File: src/rtl/uart_pkg.sv
// rtl/uart_pkg.sv - shared UART receive types and rd_data field positions
package uart_pkg;

  typedef enum logic [2:0] {
    RX_IDLE,
    RX_START,
    RX_DATA,
    RX_PARITY,
    RX_STOP,
    RX_WAIT_IDLE
  } rx_state_e;

  // Status bit positions in the 12-bit received word (also used by the RX FIFO)
  localparam int RXW_PERR  = 8;
  localparam int RXW_FERR  = 9;
  localparam int RXW_BRK   = 10;
  localparam int RXW_NOISE = 11;

  // Data-length encodings
  localparam logic [1:0] DBITS_5 = 2'b00;
  localparam logic [1:0] DBITS_6 = 2'b01;
  localparam logic [1:0] DBITS_7 = 2'b10;
  localparam logic [1:0] DBITS_8 = 2'b11;

  // Index of the last data bit for a given length encoding (4..7)
  function automatic logic [2:0] last_bit_idx(input logic [1:0] len);
    return 3'd4 + {1'b0, len};
  endfunction

endpackage

File: src/rtl/uart_rx_sync.sv
// rtl/uart_rx_sync.sv - RX line synchroniser with 3-sample majority vote
module uart_rx_sync
  import uart_pkg::*;
#(
  parameter int SYNC_STAGES = 2
) (
  input  logic clk_i,
  input  logic rst_ni,
  input  logic rx_i,
  input  logic sample_i,
  output logic line_o,
  output logic vote_o,
  output logic noise_o
);

  logic [SYNC_STAGES-1:0] sync_q;
  logic [1:0]             samples_q;
  logic                   s0, s1, s2;

  // Metastability chain; resets to the idle (high) line level
  always_ff @(posedge clk_i or negedge rst_ni) begin
    if (!rst_ni) begin
      sync_q <= '1;
    end else begin
      sync_q <= {sync_q[SYNC_STAGES-2:0], rx_i};
    end
  end

  assign line_o = sync_q[SYNC_STAGES-1];

  // Holds the first two mid-bit samples; the third is the live line so the
  // vote is ready in the same cycle as the last sampling tick
  always_ff @(posedge clk_i or negedge rst_ni) begin
    if (!rst_ni) begin
      samples_q <= 2'b11;
    end else if (sample_i) begin
      samples_q <= {samples_q[0], line_o};
    end
  end

  assign s0 = samples_q[1];
  assign s1 = samples_q[0];
  assign s2 = line_o;

  assign vote_o  = (s0 & s1) | (s0 & s2) | (s1 & s2);
  assign noise_o = ~((s0 == s1) && (s1 == s2));

endmodule

File: src/rtl/uart_rx_deframer.sv
// rtl/uart_rx_deframer.sv - UART receive FSM producing status-plus-data words
module uart_rx_deframer
  import uart_pkg::*;
#(
  parameter int OVERSAMPLE  = 16,
  parameter int SYNC_STAGES = 2
) (
  input  logic        clk_i,
  input  logic        rst_ni,
  input  logic        rx_en_i,
  input  logic        baud_tick_i,
  input  logic        rx_i,
  input  logic [1:0]  data_bits_i,
  input  logic        parity_en_i,
  input  logic        parity_odd_i,
  input  logic        stop2_i,
  output logic [11:0] rd_data_o,
  output logic        done_flag_o,
  output logic        busy_o
);

  localparam int TICK_W = $clog2(OVERSAMPLE);
  localparam logic [TICK_W-1:0] TICK_MID_LO = TICK_W'(OVERSAMPLE / 2 - 1);
  localparam logic [TICK_W-1:0] TICK_MID    = TICK_W'(OVERSAMPLE / 2);
  localparam logic [TICK_W-1:0] TICK_MID_HI = TICK_W'(OVERSAMPLE / 2 + 1);
  localparam logic [TICK_W-1:0] TICK_LAST   = TICK_W'(OVERSAMPLE - 1);

  rx_state_e         state_q, state_d;
  logic [TICK_W-1:0] tick_cnt_q;
  logic [2:0]        bit_cnt_q;
  logic              stop_cnt_q;
  logic [1:0]        data_bits_q;
  logic              parity_en_q, parity_odd_q, stop2_q;
  logic [7:0]        shreg_q;
  logic              perr_q, ferr_q, noise_q, all_zero_q;
  logic [11:0]       rd_data_q;
  logic              done_q;
  logic              line_q;

  logic line, vote, sample_noise;
  logic in_frame, sample_tick, mid_tick, end_tick, fall;
  logic frame_start, emit, is_break;
  logic [11:0] word;

  assign in_frame = (state_q == RX_START) || (state_q == RX_DATA) ||
                    (state_q == RX_PARITY) || (state_q == RX_STOP);
  assign sample_tick = baud_tick_i && in_frame &&
                       ((tick_cnt_q == TICK_MID_LO) || (tick_cnt_q == TICK_MID) ||
                        (tick_cnt_q == TICK_MID_HI));
  assign mid_tick = baud_tick_i && in_frame && (tick_cnt_q == TICK_MID_HI);
  assign end_tick = baud_tick_i && (tick_cnt_q == TICK_LAST);
  assign fall     = line_q & ~line;

  uart_rx_sync #(
    .SYNC_STAGES(SYNC_STAGES)
  ) u_sync (
    .clk_i   (clk_i),
    .rst_ni  (rst_ni),
    .rx_i    (rx_i),
    .sample_i(sample_tick),
    .line_o  (line),
    .vote_o  (vote),
    .noise_o (sample_noise)
  );

  // A break is an all-zero frame up to and including stop bit 1
  assign is_break = (state_q == RX_STOP) && !stop_cnt_q && all_zero_q && !vote;

  // Word assembled from the frame flags plus the vote taken this cycle
  always_comb begin
    word = '0;
    word[RXW_NOISE] = noise_q | sample_noise;
    word[RXW_PERR]  = perr_q;
    if (is_break) begin
      word[RXW_BRK]  = 1'b1;
      word[RXW_FERR] = 1'b1;
    end else begin
      word[RXW_FERR] = ferr_q | ~vote;
      word[7:0]      = shreg_q;
    end
  end

  // State register
  always_ff @(posedge clk_i or negedge rst_ni) begin
    if (!rst_ni) begin
      state_q <= RX_IDLE;
    end else begin
      state_q <= state_d;
    end
  end

  // Next-state logic and frame control strobes
  always_comb begin
    state_d     = state_q;
    frame_start = 1'b0;
    emit        = 1'b0;
    if (!rx_en_i) begin
      state_d = RX_IDLE;
    end else begin
      case (state_q)
        RX_IDLE: begin
          if (fall) begin
            state_d     = RX_START;
            frame_start = 1'b1;
          end
        end
        RX_START: begin
          if (mid_tick && vote) begin
            state_d = RX_IDLE;
          end else if (end_tick) begin
            state_d = RX_DATA;
          end
        end
        RX_DATA: begin
          if (end_tick && (bit_cnt_q == last_bit_idx(data_bits_q))) begin
            state_d = parity_en_q ? RX_PARITY : RX_STOP;
          end
        end
        RX_PARITY: begin
          if (end_tick) begin
            state_d = RX_STOP;
          end
        end
        RX_STOP: begin
          if (mid_tick) begin
            if (is_break) begin
              emit    = 1'b1;
              state_d = RX_WAIT_IDLE;
            end else if (!stop2_q || stop_cnt_q) begin
              emit    = 1'b1;
              state_d = RX_IDLE;
            end
          end
        end
        RX_WAIT_IDLE: begin
          if (line) begin
            state_d = RX_IDLE;
          end
        end
        default: state_d = RX_IDLE;
      endcase
    end
  end

  // Tick/bit counters, latched frame config, shift register and frame flags
  always_ff @(posedge clk_i or negedge rst_ni) begin
    if (!rst_ni) begin
      tick_cnt_q   <= '0;
      bit_cnt_q    <= '0;
      stop_cnt_q   <= 1'b0;
      data_bits_q  <= DBITS_8;
      parity_en_q  <= 1'b0;
      parity_odd_q <= 1'b0;
      stop2_q      <= 1'b0;
      shreg_q      <= '0;
      perr_q       <= 1'b0;
      ferr_q       <= 1'b0;
      noise_q      <= 1'b0;
      all_zero_q   <= 1'b1;
      line_q       <= 1'b1;
    end else begin
      line_q <= line;
      if (!in_frame) begin
        tick_cnt_q <= '0;
      end else if (baud_tick_i) begin
        tick_cnt_q <= (tick_cnt_q == TICK_LAST) ? '0 : tick_cnt_q + 1'b1;
      end

      if (frame_start) begin
        bit_cnt_q    <= '0;
        stop_cnt_q   <= 1'b0;
        data_bits_q  <= data_bits_i;
        parity_en_q  <= parity_en_i;
        parity_odd_q <= parity_odd_i;
        stop2_q      <= stop2_i;
        shreg_q      <= '0;
        perr_q       <= 1'b0;
        ferr_q       <= 1'b0;
        noise_q      <= 1'b0;
        all_zero_q   <= 1'b1;
      end else begin
        if (mid_tick) begin
          noise_q <= noise_q | sample_noise;
        end
        case (state_q)
          RX_DATA: begin
            if (mid_tick) begin
              shreg_q[bit_cnt_q] <= vote;
              all_zero_q         <= all_zero_q & ~vote;
            end
            if (end_tick) begin
              bit_cnt_q <= bit_cnt_q + 3'd1;
            end
          end
          RX_PARITY: begin
            if (mid_tick) begin
              perr_q     <= (^shreg_q) ^ vote ^ parity_odd_q;
              all_zero_q <= all_zero_q & ~vote;
            end
          end
          RX_STOP: begin
            if (mid_tick && !vote) begin
              ferr_q <= 1'b1;
            end
            if (end_tick) begin
              stop_cnt_q <= 1'b1;
            end
          end
          default: ;
        endcase
      end
    end
  end

  // Output word and single-cycle done pulse
  always_ff @(posedge clk_i or negedge rst_ni) begin
    if (!rst_ni) begin
      rd_data_q <= '0;
      done_q    <= 1'b0;
    end else begin
      done_q <= emit;
      if (emit) begin
        rd_data_q <= word;
      end
    end
  end

  assign rd_data_o   = rd_data_q;
  assign done_flag_o = done_q;
  assign busy_o      = (state_q != RX_IDLE);

endmodule

File: config.mk
export PLATFORM = ihp-sg13g2
export DESIGN_NAME = uart_rx_deframer
export DESIGN_NICKNAME = d
export VERILOG_FILES = /design/src/rtl/uart_pkg.sv /design/src/rtl/uart_rx_sync.sv /design/src/rtl/uart_rx_deframer.sv
export SDC_FILE = /design/constraint.sdc
export NUM_CORES = 1
export LEC_CHECK = 0
export BUFFER_PORTS_ARGS = -buffer_cell sg13g2_buf_2
export CORE_ASPECT_RATIO = 1.25
export CORE_MARGIN = 22
export CORE_UTILIZATION = 35
export CTS_CLUSTER_DIAMETER = 120
export CTS_CLUSTER_SIZE = 7
export DETAILED_ROUTE_END_ITERATION = 8
export SETUP_SLACK_MARGIN = 0.5
export SLEW_MARGIN = 25
export SYNTH_ARGS = -nofsm -noshare
export SYNTH_HDL_FRONTEND = slang
export SYNTH_HIERARCHICAL = 1
export SYNTH_SLANG_ARGS = --single-unit
File: constraint.sdc
create_clock -name clk_i -period 1.6 [get_ports clk_i]
set_input_delay 0.08 -clock clk_i [delete_from_list [all_inputs] [get_ports clk_i]]
set_output_delay 0.08 -clock clk_i [all_outputs]
set_load 0.05 [all_outputs]
# After elaboration in Yosys (flattened, before gate mapping)
# Cells that the tools add are included.
# word_totals
reg_bits	46
latch_bits	0
ram_bits	0
rom_bits	0
input_bits	10
word_cells	145
mem_count	0
# classes
n_addsub	3
n_mul	0
n_div	0
n_lt_le_gt_ge	2
n_eq_ne	20
n_shift	0
muxes	49
bitwise_logic	14
reduce_logical	39
# ops
op	count
two-way mux 3 bit	14
two-way mux 8 bit	4
two-way mux 1 bit	25
one-hot mux 3 bit (6 select lines)	1
nonzero test 2 bit	7
equality test 4 bit, second input constant	3
logical AND 1 bit	12
two-way mux 4 bit	3
AND reduction 2 bit	6
inequality test 3 bit, second input constant	3
bitwise mux 8 bit	1
inequality test 4 x 3 -> 1 bit, second input constant	2
XOR reduction 8 bit	1
AND reduction 7 bit	1
equality test 3 x 2 -> 1 bit, second input constant	2
equality test 3 bit, second input constant	2
logical OR 1 bit	6
inequality test 3 x 2 -> 1 bit, second input constant	2
bitwise AND 1 bit	5
adder 4 x 1 -> 4 bit, second input constant	1
equality test 4 x 3 -> 1 bit, second input constant	1
< comparator 3 x 4 -> 1 bit, second input constant	1
bitwise OR 1 bit	4
adder 3 x 1 -> 3 bit, second input constant	1
other kinds (13)	19

# Longest topological paths before layout
# Gate-level depths: netlist of run 1.
# depth
word_depth	10
depth_mapped	10

# Cells and area by module
# The synthesis of run 1 kept the hierarchy.
# modules_own_cells
mod	instances	cells_per_inst	area_each_um2	seq_area_each_um2
uart_rx_deframer	1	225	3931.7	2057.5
uart_rx_sync	1	13	290.3	196.0

# Least setup slack after synthesis of run 1
# Ideal clock, no wire load.
# synth_path
path_kind	register to register
start	register u_sync.sync_q[1]
end	register rd_data_q[11] (netlist: rd_data_o[11])
setup_ns	0.123
t_arrival_ns	1.097
path_slack_ns	0.380
path_stages_with_launch	11
n_path_buf	3
cell_sequence	dfrbpq_1 -> and2_1 -> nor2b_1 -> buf_2 -> nor4_2 -> a21oi_1 -> or3_1 -> buf_4 -> buf_8 -> nor3_1 -> a21oi_1
# synth_via
elab_chain_len	9
# synth_rtl
element	line_no	rtl
from (decl)	uart_rx_sync.sv:16	logic [SYNC_STAGES-1:0] sync_q;
from (signal assigned)	uart_rx_sync.sv:25	sync_q <= {sync_q[SYNC_STAGES-2:0], rx_i};
bitwise AND 1 bit	uart_rx_sync.sv:45	assign vote_o = (s0 & s1) | (s0 & s2) | (s1 & s2);
bitwise OR 1 bit	uart_rx_sync.sv:45	
bitwise OR 1 bit (*)	uart_rx_sync.sv:45	
net vote	uart_rx_deframer.sv:40	logic line, vote, sample_noise;
logical NOT 1 bit (*)	uart_rx_deframer.sv:67	assign is_break = (state_q == RX_STOP) && !stop_cnt_q && all_zero_q && !vote;
logical AND 1 bit (*)	uart_rx_deframer.sv:67	
two-way mux 1 bit (*)	uart_rx_deframer.sv:126	if (is_break) begin
two-way mux 1 bit (*)	uart_rx_deframer.sv:125	if (mid_tick) begin
two-way mux 1 bit (*)	uart_rx_deframer.sv:100	case (state_q)
two-way mux 1 bit (*)	uart_rx_deframer.sv:97	if (!rx_en_i) begin
to (signal assigned)	uart_rx_deframer.sv:223	rd_data_q <= word;
to (decl)	uart_rx_deframer.sv:36	logic [11:0] rd_data_q;
# The timed path passes the listed nets; every way through them passes the cells marked *.
# A chain may end at the register's enable or synchronous reset.

# Worst setup path in the final report of run 1
# layout_path
start	register u_sync.samples_q[1]
end	register done_q (netlist: done_flag_o)
# layout_via
elab_chain_len	9
# layout_rtl
element	line_no	rtl
from (decl)	uart_rx_sync.sv:17	logic [1:0] samples_q;
from (signal assigned)	uart_rx_sync.sv:37	samples_q <= {samples_q[0], line_o};
bitwise AND 1 bit	uart_rx_sync.sv:45	
bitwise OR 1 bit (*) (2 in a row)	uart_rx_sync.sv:45	
net vote	uart_rx_deframer.sv:40	
logical NOT 1 bit (*)	uart_rx_deframer.sv:67	
logical AND 1 bit (*)	uart_rx_deframer.sv:67	
two-way mux 1 bit (*)	uart_rx_deframer.sv:126	
two-way mux 1 bit (*)	uart_rx_deframer.sv:125	
two-way mux 1 bit (*)	uart_rx_deframer.sv:100	
two-way mux 1 bit (*)	uart_rx_deframer.sv:97	
net emit	uart_rx_deframer.sv:42	logic frame_start, emit, is_break;
to (signal assigned)	uart_rx_deframer.sv:221	done_q <= emit;
to (decl)	uart_rx_deframer.sv:37	logic done_q;
# Marked as above.

==> flow_summary.json, run 1 <==
{
  "die_width_um": 142,
  "numPortBuffers": 23,
  "rsz0062_at_grt": "true",
  "start_util_pct": 35.6,
  "tns_ns": 0,
  "wl_metal4_um": 125,
  "insertion_delay_ns": 0.23,
  "die-area_um2": 23700,
  "viasPerCell": 5.96,
  "firstDrtPassIters": 4,
  "arrival_ns": 1.33,
  "p_leak_uw": 0.448,
  "crit_chain": "and2_1 -> nor2b_2 -> nor4_2 -> a21oi_2 -> buf_1 -> buf_1 -> buf_1 -> buf_1 -> buf_1 -> nor3_2",
  "metal2_length_um": 4200,
  "cp_num_buf_inv": 5,
  "tightest_slew_ns": 0.282,
  "wl_metal3_um": 2900,
  "min_path_type": "input port to register",
  "reg2reg_from": "u_sync/samples_q[1]$_DFFE_PN1P_",
  "cts_tree": "done",
  "critPathMostFrequentCell": "buf_1",
  "n_fill_cell": 702,
  "grt_max_degree": 9,
  "synthFlopType": "dfrbpq_1",
  "die_height_um": 167,
  "wl_um": 7220,
  "cts_inserted_buffers": 9,
  "grt_antenna_before_repair": 0,
  "crit_family": "simple AND/OR/NAND/NOR gates",
  "critPathSlowestCell": "dfrbpq_2",
  "max_slew_margin_pct": 88.7,
  "io_pins": 24,
  "gr-total-overflow": 0,
  "grt_pass1_wl_um": 11600,
  "max_stage_delay_ns": 0.20,
  "hpwl_um": 5210,
  "route.detailed.drc": 0,
  "worstSetupPathType": "register to register",
  "cap_violations": 0,
  "synth_cell_types": 30,
  "outcome": "finished, final reports clean",
  "finalHoldViolCount": 0,
  "num_antenna_cells": 0,
  "drt_iter0_markers": 105,
  "top_layer": "Metal4",
  "cts_max_path_buffers": 2,
  "ys_ff_latch": 46,
  "drv_fanout": 0,
  "gp_congestion": 0.473,
  "end_kind": "register",
  "synthCells": 238,
  "drive_gt1_share_pct": 25.9,
  "hp-start": "parity_en_i",
  "core_um2": 11800,
  "cts_root_buffer": "buf_4",
  "finalCritPeriodShare_pct": 76.4,
  "htree_levels": 3,
  "antenna_left": 0,
  "yosysSeqAreaShare_pct": 53.4,
  "startpoint": "u_sync/samples_q[1]$_DFFE_PN1P_",
  "row_count": 32,
  "path_clk_slew_ns": 0.05,
  "grt_pass1_vias": 1893,
  "slew_violations": 0,
  "synth_area_um2": 4220,
  "synth_nets": 248,
  "powerDensity_nw_per_um2": 532,
  "critical_path.max_fanout": 4,
  "setup_viol": 0,
  "yosys_warnings": 4,
  "fin_nets": 325,
  "cp-start-kind": "register",
  "vias": 1908,
  "whs_ns": 0.0347,
  "cts_sinks": 46,
  "min_period_ns": 1.22,
  "num_tap_cells": 0,
  "drt-wirelength-per-cell_um": 22.6,
  "syn_area_per_cell_um2": 17.7,
  "gr-usage-all-layers_pct": 4.40,
  "fin_worst_skew_ns": 0.00434,
  "cp_data_required_time_ns": 1.70,
  "max_freq_ghz": 0.818,
  "peakVddDrop_mv": 3.19,
  "syn_to_final_growth_pct": 22.1
}
## power breakdown
group,switching [uW],internal (uW),total [uW]
sequential,65.1,1690,1760
clock,254,245,499
combinational,270,218,488
total,589,2150,2740
## layout make-up
type	instances	area, um^2	share of cell area (%)
flip-flops and latches	46	2270	44.0
multi-input cells	167	1840	35.7
repair buffers	78	798	15.5
clock buffers	14	167	3.24
inverters	13	72.6	1.41
clock inverters	2	10.9	0.211
## cells by family (layout without fill, tap and decap cells)
logic type,Yosys count,in the layout,synth area share (%)
buffers and inverters,25,107,5.33
AO/OA/AOI/OAI,33,33,7.39
XOR/XNOR,19,19,6.53
AND/OR/NAND/NOR,102,102,21.7
multiplexers,13,13,5.63
flip-flops,46,46,53.4
## cells in the final DEF, fill, tap and decap left out, types with 4 or more instances in the layout
master    Yosys  routed
o21ai_1      16      16
nor4_2        1       4
buf_4         4      10
buf_8         2       6
dfrbpq_2      0       7
a21oi_1      12      10
nand4_1      12      12
mux2_1       12      12
buf_1         3      38
and2_1        8       7
a22oi_1       4       4
nor3_2        1       5
nand2b_1      8       8
dfrbpq_1     46      39
nand3_1       5       5
nor2_1       17      16
nand2_1      28      25
buf_2         3      34
xnor2_1      13      13
xor2_1        6       6
nor2_2        3       4
inv_1        13      14
## worst paths after layout
kind	to	slack, ns	cells after the start
worst min register to register	u_sync/sync_q[1]$_DFF_PN1_	0.21	0
worst max register to register	done_flag_o$_DFF_PN0_	0.38	10
min in group asynchronous	state_q[2]$_DFFE_PN0P_	0.06	1
max in group asynchronous	shreg_q[2]$_DFFE_PN0P_	1.09	3
worst max-delay path	done_flag_o$_DFF_PN0_	0.38	10
worst min-delay path	parity_en_q$_DFFE_PN0P_	0.03	2
## flip-flops by register name, indices dropped and copies added (netlist names)
name / cells
all_zero_q: 1
bit_cnt_q: 3
data_bits_q: 2
done_flag_o: 1
ferr_q: 1
line_q: 1
noise_q: 1
parity_en_q: 1
parity_odd_q: 1
perr_q: 1
rd_data_o: 12
shreg_q: 8
state_q: 3
stop2_q: 1
stop_cnt_q: 1
tick_cnt_q: 4
u_sync/samples_q: 2
u_sync/sync_q: 2
## synth_stat cells (2+ instances only)
master	n	area (um^2)
nor2_1	17	123
inv_1	13	70.8
buf_1	3	21.8
buf_8	2	47.2
nor2_2	3	32.7
and4_1	2	29.0
buf_4	4	58.1
nand3_1	5	45.4
dfrbpq_1	46	2250
mux2_1	12	218
o21ai_1	16	145
nor4_1	3	32.7
nor2b_1	4	36.3
nor3_1	7	63.5
a22oi_1	4	43.4
and2_1	8	72.6
buf_2	3	27.2
xnor2_1	13	189
nand4_1	12	131
xor2_1	6	87.1
nand2_1	28	203
a21oi_1	12	109
nand2b_1	8	72.6
## per-layer routing
metal   global-route usage, %  vias to the layer above
Metal1                      -                     1005
Metal2                   12.1                      864
Metal3                   6.17                       39
Metal4                      0                        0
Metal5                      0                        -
## metrics by stage
step | power [uW] | worst slack (ns) | instances | util (%) | instance area, um^2
3_3_place_gp | 2160 | 0.291 | 271 | 37.6 | 4460
4_1_cts | 2720 | 0.436 | 314 | 42.3 | 5010
2_1_floorplan | 2050 | 0.438 | 238 | - | 4230
3_5_place_dp | 2160 | 0.241 | 271 | 37.6 | 4460
6_report | 2740 | 0.378 | 320 | 43.5 | 5150
5_1_grt | 2860 | 0.301 | 320 | 43.5 | 5150
## timing repair
| action | 4_1_cts | 5_1_grt |
|---|---|---|
| endpoints found under the setup margin | 33 | 31 |
| hold buffers | 3 | 0 |
| setup buffers | 24 | 6 |
| gates resized for setup | 22 | 21 |
| endpoints found under the hold margin | 3 | 0 |
| pin swaps | 21 | 18 |
(Power assumes the default switching activity.)
==> run 2: changes to the inputs <==
Clock period 1.6 ns to 1.25 ns, I/O delays scaled along.
==> run 2 against run 1 <==
Clock skew is 0.0022 ns higher; final cell count is 7.2% higher; sequential share of layout area is 2.5 points lower; sequential power is 28% higher; utilization is 2.7 points higher; worst hold slack better by 0.016 ns; global-route usage is 0.14 points higher; critical path type unchanged; critical endpoint is now state_q[0]$_DFFE_PN0P_.
==> flow_summary.json, run 2 (synthesis gave the netlist of run 1 again) <==
{
  "fin_nets": 348,
  "finalCritPeriodShare_pct": 97.8,
  "grt_util_metal4_pct": 0.0386,
  "r2r_cells": 7,
  "peakVddDrop_mv": 5.51,
  "die_height_um": 167,
  "reg2reg_from": "tick_cnt_q[2]$_DFFE_PN0P_",
  "final_cell_count_no_fill": 343,
  "die_width_um": 142,
  "dp.cells": 280,
  "register_area_um2": 2270,
  "row_count": 32,
  "drv_fanout": 0,
  "powerDensity_nw_per_um2": 680,
  "cts_max_path_buffers": 2,
  "core_um2": 11800,
  "grt_pass1_vias": 1926,
  "io_pins": 24,
  "fin_worst_skew_ns": 0.00653,
  "crit_chain": "nor2_2 -> buf_1 -> buf_1 -> nand3_1 -> o21ai_1 -> and4_1 -> nor3_1",
  "wl_um": 7570,
  "finalHoldViolCount": 0,
  "multi_input_area_um2": 1880,
  "tightest_slew_ns": 0.232,
  "max_freq_ghz": 0.818,
  "p_leak_uw": 0.431,
  "vias": 1982,
  "hpwl_um": 5190,
  "crit_family": "simple AND/OR/NAND/NOR gates",
  "arrival_ns": 1.34,
  "gp_congestion": 0.480,
  "drt_iter0_markers": 88,
  "drive_gt1_share_pct": 32.4,
  "route.detailed.drc": 0,
  "min_path_type": "input port to async pin",
  "reg2reg_slack_ns": 0.03,
  "cts_tree": "done",
  "num_antenna_cells": 0,
  "max_stage_delay_ns": 0.23,
  "grtUsagemetal2_pct": 12.0,
  "die-area_um2": 23700,
  "critPathMostFrequentCell": "buf_1",
  "path_clk_slew_ns": 0.05,
  "end_kind": "register",
  "grt_use_metal3_pct": 6.71,
  "tns_ns": 0,
  "cp_num_buf_inv": 2,
  "max_slew_margin_pct": 90.7,
  "viasPerCell": 5.78,
  "r2r_end": "state_q[0]$_DFFE_PN0P_",
  "syn_to_final_growth_pct": 29.6,
  "setup_viol": 0,
  "n_fill_cell": 703,
  "firstDrtPassIters": 4,
  "critical_path.max_fanout": 4,
  "critPathSlowestCell": "o21ai_1",
  "post-route-util_pct": 46.2,
  "num_tap_cells": 0,
  "grt_antenna_before_repair": 0,
  "cp_data_required_time_ns": 1.37,
  "worstSetupPathType": "register to register",
  "insertion_delay_ns": 0.24,
  "grt_max_degree": 9,
  "layout_common_cells": "43 x buf_1, 43 x buf_2, 37 x dfrbpq_1",
  "htree_levels": 3,
  "cts_inserted_buffers": 9,
  "min_period_ns": 1.22,
  "rsz0062_at_grt": "true",
  "outcome": "finished, final reports clean",
  "drt-wirelength-per-cell_um": 22.1,
  "cap_violations": 0,
  "start_util_pct": 35.6,
  "largest_reg_flops": 12,
  "antenna_left": 0,
  "slew_violations": 0,
  "gr-usage-all-layers_pct": 4.54,
  "cp-start-kind": "register",
  "gr-total-overflow": 0,
  "cts_sinks": 46,
  "top_usage_layer": "Metal2",
  "grt_pass1_wl_um": 11800,
  "numPortBuffers": 23,
  "cts_root_buffer": "buf_4",
  "power_uw": 3720
}
==> run 2: changes by cell type in the layout (fill, tap and decap cells not counted), sizes merged <==
cell         delta
buf            +20
dlygate4sd3     +3
==> run 2: how the worst max path moves through the flow <==
stage                                         start                        end  slack, ns  depth (start not counted)
floorplan                u_sync/sync_q[1]$_DFF_PN1_  rd_data_o[11]$_DFFE_PN0P_       0.09                         10
global placement    u_sync/samples_q[1]$_DFFE_PN1P_     state_q[0]$_DFFE_PN0P_       0.06                          7
detailed placement  u_sync/samples_q[1]$_DFFE_PN1P_     state_q[0]$_DFFE_PN0P_     -0.003                          7
CTS                 u_sync/samples_q[1]$_DFFE_PN1P_     state_q[0]$_DFFE_PN0P_       0.10                          7
global route        u_sync/samples_q[1]$_DFFE_PN1P_     state_q[0]$_DFFE_PN0P_      -0.03                          7
finish                    tick_cnt_q[2]$_DFFE_PN0P_     state_q[0]$_DFFE_PN0P_       0.03                          7
==> run 2: final cells by class <==
cell class              instances  share of cell area [%]
flip-flops and latches         46                    41.5
repair buffers                101                    19.3
clock buffers                  14                    3.05
clock inverters                 2                   0.199
multi-input cells             167                    34.4
inverters                      13                    1.53
==> run 2: repair_timing <==
| action | 4_1_cts | 5_1_grt |
|---|---|---|
| pin swaps | 25 | 13 |
| endpoints found under the setup margin | 44 | 44 |
| hold endpoints to repair | 4 | 2 |
| setup buffers | 36 | 5 |
| hold buffers | 4 | 2 |
| resized for setup | 42 | 22 |
==> run 2: per-stage QoR <==
step           hold WS (ns)  instance area (um^2)  setup WS (ns)
4_1_cts            0.000976                  5300          0.102
5_1_grt              0.0363                  5470        -0.0270
3_3_place_gp          0.171                  4580         0.0585
6_report             0.0511                  5470         0.0276
2_1_floorplan         0.113                  4300         0.0893
3_5_place_dp          0.171                  4580       -0.00277
==> run 2: worst register-to-register path, delay by kind of cell, from the launching register on <==
kind                   cells  stage delay, ns
buffers and inverters      2            0.22
AO/OA/AOI/OAI              1            0.23
flip-flops                 1            0.20
AND/OR/NAND/NOR            4            0.45
==> run 2: metal layers <==
metal	wire [um]	part of all wire [%]
Metal2	4220	56
Metal3	3130	41
Metal4	224	3.0
Metal5	0	0
==> run 2: power breakdown <==
group	total [uW]	switching [uW]	internal (uW)
clock network	650	335	314
registers	2250	84.3	2170
logic	821	397	424
